## src/rtl/wb_bridge_pkg.sv

```systemverilog
// Shared types and width helpers for the Wishbone-to-memory bridge family.
package wb_bridge_pkg;

    typedef enum logic [2:0] {
        StIdle,
        StWrite,
        StReadWait,
        StResp,
        StErr
    } state_e;

    // Number of byte-offset bits inside one data word.
    function automatic int unsigned off_width(int unsigned data_w);
        return $clog2(data_w / 8);
    endfunction

    // Number of bits needed to index DEPTH_WORDS memory words.
    function automatic int unsigned madr_width(int unsigned depth_words);
        return $clog2(depth_words);
    endfunction

    // Latency counter width; must hold the value READ_LAT itself.
    function automatic int unsigned cnt_width(int unsigned read_lat);
        return $clog2(read_lat + 1);
    endfunction

endpackage

```

## src/rtl/wb_addr_decode.sv

```systemverilog
// Combinational address decode: window hit, word alignment and word index.
module wb_addr_decode
    import wb_bridge_pkg::*;
#(
    parameter int unsigned          ADDR_W      = 32,
    parameter logic [ADDR_W-1:0]    BASE_ADDR   = '0,
    parameter int unsigned          DEPTH_WORDS = 256,
    parameter int unsigned          SEL_W       = 4,
    localparam int unsigned         MADR_W      = madr_width(DEPTH_WORDS)
) (
    input  logic [ADDR_W-1:0] adr_i,
    output logic              addr_ok_o,
    output logic              align_ok_o,
    output logic [MADR_W-1:0] word_idx_o
);

    localparam int unsigned     OFF_W      = off_width(SEL_W * 8);
    // One extra bit so a window ending exactly at 2^ADDR_W does not wrap.
    localparam logic [ADDR_W:0] SIZE_BYTES = (ADDR_W + 1)'(DEPTH_WORDS * SEL_W);

    logic [ADDR_W-1:0] offset;

    // Range test on the offset from BASE_ADDR, plus alignment and word index.
    always_comb begin
        offset     = adr_i - BASE_ADDR;
        addr_ok_o  = (adr_i >= BASE_ADDR) && ({1'b0, offset} < SIZE_BYTES);
        align_ok_o = (adr_i[OFF_W-1:0] == '0);
        word_idx_o = MADR_W'(offset >> OFF_W);
    end

endmodule

```

## src/rtl/wb_slave_mem_bridge.sv

```systemverilog
// Classic-cycle Wishbone slave bridging to a fixed-latency synchronous memory.
module wb_slave_mem_bridge
    import wb_bridge_pkg::*;
#(
    parameter int unsigned          DATA_W      = 32,
    parameter int unsigned          ADDR_W      = 32,
    parameter logic [ADDR_W-1:0]    BASE_ADDR   = '0,
    parameter int unsigned          DEPTH_WORDS = 256,
    parameter int unsigned          READ_LAT    = 1,
    localparam int unsigned         SEL_W       = DATA_W / 8,
    localparam int unsigned         MADR_W      = madr_width(DEPTH_WORDS)
) (
    input  logic              clk,
    input  logic              reset,
    input  logic              cyc_i,
    input  logic              stb_i,
    input  logic              we_i,
    input  logic [SEL_W-1:0]  sel_i,
    input  logic [ADDR_W-1:0] adr_i,
    input  logic [DATA_W-1:0] dat_i,
    output logic [DATA_W-1:0] dat_o,
    output logic              ack_o,
    output logic              err_o,
    output logic [MADR_W-1:0] mem_adr,
    output logic [DATA_W-1:0] mem_wdat,
    output logic [SEL_W-1:0]  mem_be,
    output logic              mem_wr_en,
    output logic              mem_rd_en,
    input  logic [DATA_W-1:0] mem_rdat
);

    localparam int unsigned      CNT_W    = cnt_width(READ_LAT);
    localparam logic [CNT_W-1:0] LAT_LAST = CNT_W'(READ_LAT);

    state_e            state_q, state_d;
    logic [CNT_W-1:0]  cnt_q, cnt_d;
    logic [MADR_W-1:0] madr_q;
    logic [DATA_W-1:0] wdat_q;
    logic [SEL_W-1:0]  be_q;
    logic [DATA_W-1:0] dat_q;

    logic              addr_ok;
    logic              align_ok;
    logic [MADR_W-1:0] word_idx;
    logic              accept;
    logic              capture;

    wb_addr_decode #(
        .ADDR_W      (ADDR_W),
        .BASE_ADDR   (BASE_ADDR),
        .DEPTH_WORDS (DEPTH_WORDS),
        .SEL_W       (SEL_W)
    ) u_addr_decode (
        .adr_i      (adr_i),
        .addr_ok_o  (addr_ok),
        .align_ok_o (align_ok),
        .word_idx_o (word_idx)
    );

    // Next-state, memory strobes and terminations; ack/err are gated by cyc_i for abort.
    always_comb begin
        state_d   = state_q;
        cnt_d     = cnt_q;
        accept    = 1'b0;
        capture   = 1'b0;
        mem_wr_en = 1'b0;
        mem_rd_en = 1'b0;
        ack_o     = 1'b0;
        err_o     = 1'b0;
        unique case (state_q)
            StIdle: begin
                if (cyc_i && stb_i) begin
                    accept = 1'b1;
                    cnt_d  = '0;
                    if (!(addr_ok && align_ok)) begin
                        state_d = StErr;
                    end else if (we_i) begin
                        state_d = StWrite;
                    end else begin
                        state_d = StReadWait;
                    end
                end
            end
            StWrite: begin
                // All-zero byte selects are a no-op write that still acks.
                mem_wr_en = |be_q;
                state_d   = cyc_i ? StResp : StIdle;
            end
            StReadWait: begin
                mem_rd_en = (cnt_q == '0);
                if (!cyc_i) begin
                    state_d = StIdle;
                end else if (cnt_q == LAT_LAST) begin
                    capture = 1'b1;
                    state_d = StResp;
                end else begin
                    cnt_d = cnt_q + 1'b1;
                end
            end
            StResp: begin
                ack_o   = cyc_i;
                state_d = StIdle;
            end
            StErr: begin
                err_o   = cyc_i;
                state_d = StIdle;
            end
            default: state_d = StIdle;
        endcase
    end

    // State, latched request fields and read-data register.
    always_ff @(posedge clk) begin
        if (reset) begin
            state_q <= StIdle;
            cnt_q   <= '0;
            madr_q  <= '0;
            wdat_q  <= '0;
            be_q    <= '0;
            dat_q   <= '0;
        end else begin
            state_q <= state_d;
            cnt_q   <= cnt_d;
            if (accept) begin
                madr_q <= word_idx;
                wdat_q <= dat_i;
                be_q   <= sel_i;
            end
            if (capture) begin
                dat_q <= mem_rdat;
            end
        end
    end

    assign dat_o    = dat_q;
    assign mem_adr  = madr_q;
    assign mem_wdat = wdat_q;
    assign mem_be   = be_q;

endmodule

```

## config.mk

```make
export PLATFORM = ihp-sg13g2
export DESIGN_NAME = wb_slave_mem_bridge
export DESIGN_NICKNAME = d
export VERILOG_FILES = /design/src/rtl/wb_bridge_pkg.sv /design/src/rtl/wb_addr_decode.sv /design/src/rtl/wb_slave_mem_bridge.sv
export SDC_FILE = /design/constraint.sdc
export NUM_CORES = 1
export LEC_CHECK = 0
export BUFFER_PORTS_ARGS = -buffer_cell sg13g2_buf_1
export CORE_ASPECT_RATIO = 1.4
export CORE_UTILIZATION = 49
export CTS_CLUSTER_SIZE = 7
export DETAILED_ROUTE_END_ITERATION = 8
export PLACE_DENSITY = 0.82
export RECOVER_POWER = 25
export SETUP_SLACK_MARGIN = 0.2
export SLEW_MARGIN = 20
export SYNTH_ARGS = -nofsm -noshare
export SYNTH_HDL_FRONTEND = slang
export SYNTH_SLANG_ARGS = --single-unit
```

## constraint.sdc

```tcl
create_clock -name clk -period 1.4 [get_ports clk]
set_clock_uncertainty 0.05 [all_clocks]
set_input_delay 0.28 -clock clk [delete_from_list [all_inputs] [get_ports clk]]
set_output_delay 0.28 -clock clk [all_outputs]
set_load 0.01 [all_outputs]
```

# After elaboration in Yosys (flattened, before gate mapping)
# Index checks and enable logic that the tools add are counted.
# totals
regBits	80
inputBits	105
wordCells	44
# op_classes
n_addsub	1
magnitude_cmp	1
n_eq_ne	7
n_mux	20
bitwise	1
reduce_logical	8
# ops
op	n
< comparator 32 x 11 -> 1 bit (second input constant)	1
2-to-1 mux 1 bit	12
2-to-1 mux 3 bit	4
case mux 3 bit (3 select lines)	1
== test 3 x 2 -> 1 bit (second input constant)	2
2-to-1 mux 2 bit	2
inequality test 2 bit (second input constant)	2
OR reduction 4 bit	1
== test 3 x 1 -> 1 bit (second input constant)	1
== test 3 bit (second input constant)	1
logical NOT 3 bit	1
inequality test 3 bit (second input constant)	1
AND reduction 3 bit	1
logical AND 1 bit	2
logical NOT 2 bit	1
case mux 1 bit (2 select lines)	1
AND reduction 2 bit	1
nonzero test 2 bit	1
adder 1 bit (second input constant)	1
inverter 1 bit	1

# Longest topological paths before layout
# Gate-level depths: netlist of the first run.
# depth
depth_word	5
depth_mapped	7
depth_no_buf	4

# By module
# From an unflattened synthesis of the first run, not the netlist that was laid out.
# hier_totals
hier_cells	387
hier_area_um2	6898.3
# by_module_without_submodules
module	n_inst	cells_per_inst	area_per_inst_um2	seq_area_each_um2
wb_slave_mem_bridge	1	371	6698.8	3919.1
wb_addr_decode	1	16	199.6	0.0

# Worst setup path before layout of the first run
# OpenSTA, ideal clock, no wires.
# synth_path
kind	input -> register
startpoint	input port adr_i[16]
endpoint	register state_q[0]
arrival_time_ns	0.841
t_required_ns	1.211
slack_ns	0.371
cell_stages	4
path_buffers	0
cell_sequence	nor4_1 and4_1 nand4_1 a221oi_1
# synth_between
elab_chain_cells	5
# synth_lines
item	line	rtl
from (decl)	wb_slave_mem_bridge.sv:19	input logic [ADDR_W-1:0] adr_i,
< comparator 32 x 11 -> 1 bit	wb_addr_decode.sv:26	addr_ok_o = (adr_i >= BASE_ADDR) && ({1'b0, offset} < SIZE_BYTES);
logical AND 1 bit	wb_slave_mem_bridge.sv:75	if (!(addr_ok && align_ok)) begin
2-to-1 mux 3 bit	wb_slave_mem_bridge.sv:75	
2-to-1 mux 3 bit	wb_slave_mem_bridge.sv:72	if (cyc_i && stb_i) begin
case mux 3 bit (3 select lines)	wb_slave_mem_bridge.sv:70	unique case (state_q)
to (signal assigned)	wb_slave_mem_bridge.sv:115	state_q <= StIdle;
to (signal assigned)	wb_slave_mem_bridge.sv:122	state_q <= state_d;
to (decl)	wb_slave_mem_bridge.sv:35	state_e state_q, state_d;
# No other way between the ends. The select of a mux whose other input is x is not followed.
# A chain may end at the register's enable or synchronous reset.

# Worst setup path after layout of the first run
# layout_path
startpoint	register state_q[2]
endpoint	output port err_o
# layout_between
elab_chain_cells	2
# layout_lines
item	line	rtl
== test 3 bit	wb_slave_mem_bridge.sv:70	
2-to-1 mux 1 bit	wb_slave_mem_bridge.sv:70	
to (decl)	wb_slave_mem_bridge.sv:23	output logic err_o,
# No other way between the ends.

==> impl_results.md, run 1 <==
- Die footprint: 24300 µm²
- FILL cells: 647
- Worst vdd ir: 8000 µV
- Xor/xnor cell area share of the yosys netlist: 0%
- Most frequent cells in the layout: 223 x buf_1, 116 x nand2_1, 80 x tiehi
- Syn Area/Cell: 18.6 µm²
- Worst setup EP type: primary output
- Clock-pin slew on the worst setup and hold paths: 0.03 ns
- Crit path max fanout: 4
- DPL Wire Length: 13.5 mm
- Total Power: 6.23 mW
- Slew margin rel.: 91.7%
- Internal power: 5.17 mW
- Net switching power: 1.05 mW
- CORE AREA: 14200 µm²
- GRT Residual Overflow: 0
- Post-DRT Antenna Nets: 0
- Max_cap viols: 0
- Commonest non-fill, non-tap cell in the layout: buf_1
- Total wire length: 16.4 mm
- WHS: 0.103 ns
- Sequential share of the synthesized area: 55.2%
- Max-slew violation count: 0
- Status: finished with violations
- Diode count: 0
- Core Rows: 37
- P&R area growth vs syn: 38.0%
- Critical path's slowest cell: dfrbpq_2
- First-pass GRT wire length: 24.6 mm
- Critical path's top delay family: buffers and inverters
- # setup viols final: 0
- CTS max path bufs: 2
- Clock share of power: 38.7%
- Share of cells above drive strength 1: 19.3%
- Hold crit path type: input port to register
- I/O pins: 185
- Placer Congestion: 0.560
- Starting Density: 50.1%
- Tmin final: 1.17 ns
- Total GRT Usage: 9.25%
- Yosys cell types: 28
- Metal4 WL post-DR: 526 µm
- Total leakage power: 341 nW
- Pwr dens: 636 nW/µm²
- DRT Metal2 WL: 9.36 mm
- Post-route cell area: 9790 µm²
- Sw frac: 16.9%
- Post-synth top area cell: dfrbpq_1
- Seq cells post-synth: 80
- Ys Warns: 1
- Hold-fix buffers, CTS: 0
- Crit path DAT: 0.84 ns
- Post-DP Area: 8840 µm²
- Ranking of synthesized cells by area: dfrbpq_1 55%, nand2_1 12%, a21oi_2 8.2%, nand2_2 6.1%, a21oi_1 4.9%
- Placed instance count: 661
- Failing checks: fanout limit
- Largest net degree at the start of global routing: 17
- Setup TNS: 0 ns
- CTS buffer count: 17
- Port Buffer Count: 184
- Tap Cells: 0
- Top-area cell type share of the netlist area: 55.2%
- Worst slew pin tran: 0.209 ns
- Chip Height: 177 µm
- Worst Path Buf+Inv: 3
- CP cell instances: inv_4 > buf_1 > nor3_1 > buf_2
- 1st-iter DRT viols: 183
- CP startpoint kind: register
- Simple-gate area share of the yosys netlist: 22.7%
- Metal3 routed WL: 6.49 mm
- Period utilisation layout: 83.5%
- Via count: 3464
- Vias per cell: 5.00
- Pre-CTS WS: 0.195 ns
- RSZ-0062 raised after global routing: true
- Drt pass-1 iters: 6
- Synth Instances: 381
- Footprint of the multi-input gates: 2600 µm²
- Number of H-tree levels: 4
- Critical path class: register to primary output
- Die X: 137 µm
- CP peak stage delay: 0.22 ns
- Clk Latency, worst-skew pair: 0.29 ns
- DRC: 0
- Drt wl/cell: 23.6 µm
- Mux cell area share after synthesis: 0%
- Fraction of the mapped netlist area in compound gates: 13.4%
- Max-fanout violation count: 1
- Vias in the first global route: 3570
- Sequential share of power: 52.6%
- Max Clk Rate: 0.855 GHz
- TritonCTS Sinks: 80
- CTS tree: built
- Finished Layout Cells: 693
- Sequential Area: 3930 µm²
- Initial antenna violation count: 0
- CP required: 1.07 ns
- Final setup margin: 0.231 ns
- Clock root cell: buf_8
- Endpoints failing hold: 0
- Final core utilization: 69.1%
- Reg2Reg Setup Slack: 0.25 ns
- Main combinational cell family by area after synthesis: simple AND/OR/NAND/NOR gates
- Syn Std Cell Area: 7100 µm²
- Nets: 800
- Combinational power share: 8.7%
==> layer usage <==
layer | GRT usage (%) | part of all wire (%)
Metal4 | 0.207 | 3.2
Metal2 | 25.2 | 57
Metal5 | 0 | 0
Metal3 | 12.8 | 40
==> worst min-delay path, stage by stage <==
cell and delay [ns]:
buf_1 0.06, nand2_2 0.03, a21oi_2 0.04
==> power groups by stage <==
stage	logic (mW)	clock network, mW	registers (mW)
after floorplan	0.342	0	3.30
after global placement	0.475	0	3.29
after detailed placement	0.493	0	3.30
after CTS	0.517	2.46	3.27
after global routing	0.599	2.53	3.28
final	0.541	2.41	3.27
==> worst paths after layout <==
| kind | start | end | depth (start not counted) |
|---|---|---|---|
| worst min register to register | dat_o[6] | dat_o[6] | 2 |
| worst max register to register | state_q[2] | dat_o[5] | 5 |
| worst min-delay path | dat_i[23] | mem_wdat[23] | 3 |
| worst max-delay path | state_q[2] | err_o | 4 |
==> repair_timing <==
item / 4_1_cts / 5_1_grt
endpoints found under the setup margin: 7 / 63
resized for setup: 14 / 10
setup buffers: 3 / 12
pin swaps: 0 / 5
==> final cells by class <==
| type | count | share of cell area (%) |
|---|---|---|
| Sequential cell | 80 | 40.1 |
| Multi-Input combinational cell | 268 | 26.6 |
| Timing Repair Buffer | 245 | 19.5 |
| Clock buffer | 17 | 7.65 |
| Tie cell | 80 | 5.93 |
| Inverter | 3 | 0.241 |
==> cell usage after synthesis (all sizes together) <==
master	n
and4	2
tiehi	1
nor2	3
nand3	2
nand2b	3
nand3b	1
inv	3
a21oi	78
and2	2
or2	1
dfrbpq	80
nor2b	1
buf	26
a221oi	2
nand4	4
dlygate4sd2	3
nand2	157
nor3	4
nor4	8
==> registers in the layout, indices dropped and copies added, names as in the netlist <==
name and flops:
dat_o 32, mem_wdat 32, mem_adr 8, mem_be 4, state_q 3, cnt_q 1
==> cell families after synthesis <==
| kind of cell | count (synthesis) |
|---|---|
| buffers and inverters | 32 |
| other | 1 |
| AO/OA/AOI/OAI | 80 |
| flip-flops | 80 |
| AND/OR/NAND/NOR | 188 |
No activity file was read; power rests on OpenSTA's default activity.
==> run 2: changes to the inputs <==
- clock period: 1.4 -> 1.2 ns (I/O delays scaled with it)
==> run 2 against run 1 <==
The run still ends with fanout limit unresolved; design area is 9.2% higher; routed wire length is 12% higher; power is 19% higher; core utilization is 6.4 points higher; non-clock buffer count is 16 higher; combinational power is 43% higher; critical path depth is 1 lower; clock-buffer cell count stayed put; sequential share of layout area is 3.4 points lower; flip-flop and latch count stayed put; clock power is 18% higher; critical path type unchanged; largest cell class unchanged.
==> impl_results.md, run 2 (same netlist as run 1, synthesis figures left out) <==
- Die X: 137 µm (unchanged)
- Total leakage power: 311 nW (-8.8%)
- Setup TNS: 0 ns (unchanged)
- Most frequent cells in the layout: 221 x buf_1, 80 x nand2_1, 80 x tiehi
- Period utilisation layout: 97.6%
- Vias per cell: 5.20 (+4.0%)
- Chip Height: 177 µm (unchanged)
- Max-slew violation count: 0 (unchanged)
- Metal4 WL post-DR: 740 µm (+41%)
- Core Rows: 37 (unchanged)
- GRT Residual Overflow: 0 (unchanged)
- Placer Congestion: 0.549 (-2.0%)
- DRT Metal2 WL: 10.6 mm (+14%)
- CORE AREA: 14200 µm² (unchanged)
- I/O pins: 185 (unchanged)
- Via count: 3686 (+6.4%)
- Largest net degree at the start of global routing: 17 (unchanged)
- CP cell instances: nand2b_2 > nor3_2 > buf_2
- Hold crit path type: input port to register
- First-pass GRT wire length: 26.6 mm (+7.8%)
- Drt wl/cell: 25.9 µm (+9.8%)
- Total GRT Usage: 9.92% (+0.67 points)
- P&R area growth vs syn: 50.7%
- Worst setup EP type: primary output
- Tap Cells: 0 (unchanged)
- CP startpoint kind: register
- Critical path class: register to primary output
- Number of H-tree levels: 4 (unchanged)
- Diode count: 0 (unchanged)
- # setup viols final: 0 (unchanged)
- Metal3 routed WL: 7.02 mm (+8.2%)
- Initial antenna violation count: 0 (unchanged)
- Failing checks: fanout limit
- Pwr dens: 695 nW/µm² (+9.3%)
- Endpoints failing hold: 0 (unchanged)
- Clock-pin slew on the worst setup and hold paths: 0.03 ns (about the same)
- Die footprint: 24300 µm² (unchanged)
- TritonCTS Sinks: 80 (unchanged)
- Crit path DAT: 0.88 ns (+0.04 ns)
- Share of cells above drive strength 1: 31.5% (+12 points)
- FILL cells: 579 (-11%)
- Tmin final: 1.17 ns
- Clock root cell: buf_8
- Post-DRT Antenna Nets: 0 (unchanged)
- Max Clk Rate: 0.854 GHz
- CTS buffer count: 17 (unchanged)
- DPL Wire Length: 13.3 mm (-1.2%)
- Drt pass-1 iters: 4 (-2)
- Vias in the first global route: 3829 (+7.3%)
- Status: finished with violations
- 1st-iter DRT viols: 202 (+10%)
- Worst vdd ir: 9160 µV (+15%)
- Nets: 816 (+2.0%)
- Slew margin rel.: 89.5% (-2.2 points)
- Finished Layout Cells: 709 (+2.3%)
- CTS max path bufs: 2 (unchanged)
- Max Used Layer: Metal4
- Worst slew pin tran: 0.264 ns (+0.0550 ns)
- Max-fanout violation count: 1 (unchanged)
- Critical path's slowest cell: dfrbpq_2
- DRC: 0 (unchanged)
- Placed instance count: 668 (+1.1%)
- Final core utilization: 75.5% (+6.4 points)
- Crit path max fanout: 5 (+1)
- Max_cap viols: 0 (unchanged)
- Port Buffer Count: 184 (unchanged)
- Starting Density: 50.1% (unchanged)
- Hold-fix buffers, CTS: 0 (unchanged)
- Total wire length: 18.4 mm (+12%)
- CP peak stage delay: 0.20 ns (-0.02 ns)
- Commonest non-fill, non-tap cell in the layout: buf_1
- RSZ-0062 raised after global routing: true
- Clk Latency, worst-skew pair: 0.29 ns (about the same)
- CTS tree: built
- CP required: 0.91 ns (-0.16 ns)
## run 2: cell types whose count changed in the layout (fill, tap and decap cells not counted), moves of 8 or more
cell     previous run  this run
a21oi_1            38         5
a21oi_2            40        73
buf_16             16        24
buf_8               6        16
nand2_1           116        80
nand2_2            41        77
## run 2: area by class of cell
cell class	instances	area, µm²	share of cell area [%]
timing repair buffer	261	2480	23.2
tie	80	581	5.43
multi-input combinational	268	2930	27.4
inverter	3	21.8	0.204
clock buffer	17	749	7.01
sequential	80	3930	36.7
## run 2: critical path: cells and delay by family, from the launching register on
family	cells	cell delay [ns]
buffers and inverters	1	0.12
flip-flops	1	0.20
AND/OR/NAND/NOR	2	0.27
## run 2: path summary, 6_finish.rpt
| check | from | to | slack (ns) | depth (start not counted) |
|---|---|---|---|---|
| hold reg to reg | mem_wdat[27] | mem_wdat[27] | 0.25 | 2 |
| setup / recovery | state_q[0] | err_o | 0.03 | 3 |
| setup reg to reg | state_q[2] | dat_o[17] | 0.05 | 6 |
| hold / removal | adr_i[2] | mem_adr[0] | 0.06 | 3 |
## run 2: repair_timing
item,4_1_cts,5_1_grt
endpoints found under the setup margin,80,83
pin swaps,69,40
setup buffers,17,7
gates resized for setup,85,38
## run 2: metal layers
| metal | global-route usage (%) | vias to the layer above |
|---|---|---|
| Metal5 | 0 | - |
| Metal4 | 0.395 | 0 |
| Metal3 | 13.7 | 106 |
| Metal2 | 26.9 | 1683 |
| Metal1 | - | 1897 |
## run 2: per-stage QoR
stage | power, mW | worst slack, ns | area, µm² | hold WS, ns
global route | 7.64 | -0.0348 | 10700 | 0.0458
global placement | 4.43 | 0.0560 | 8980 | 0.231
CTS | 7.41 | 0.0440 | 10400 | 0.0439
detailed placement | 4.45 | 0.00513 | 8980 | 0.238
floorplan | 4.25 | 0.211 | 7670 | 0.249
finish | 7.44 | 0.0287 | 10700 | 0.0645
## run 2: power by group
group | switching [mW] | internal (mW)
Clock | 0.850 | 1.99
Sequential | 0.0478 | 3.77
Combinational | 0.405 | 0.372
Total | 1.30 | 6.13
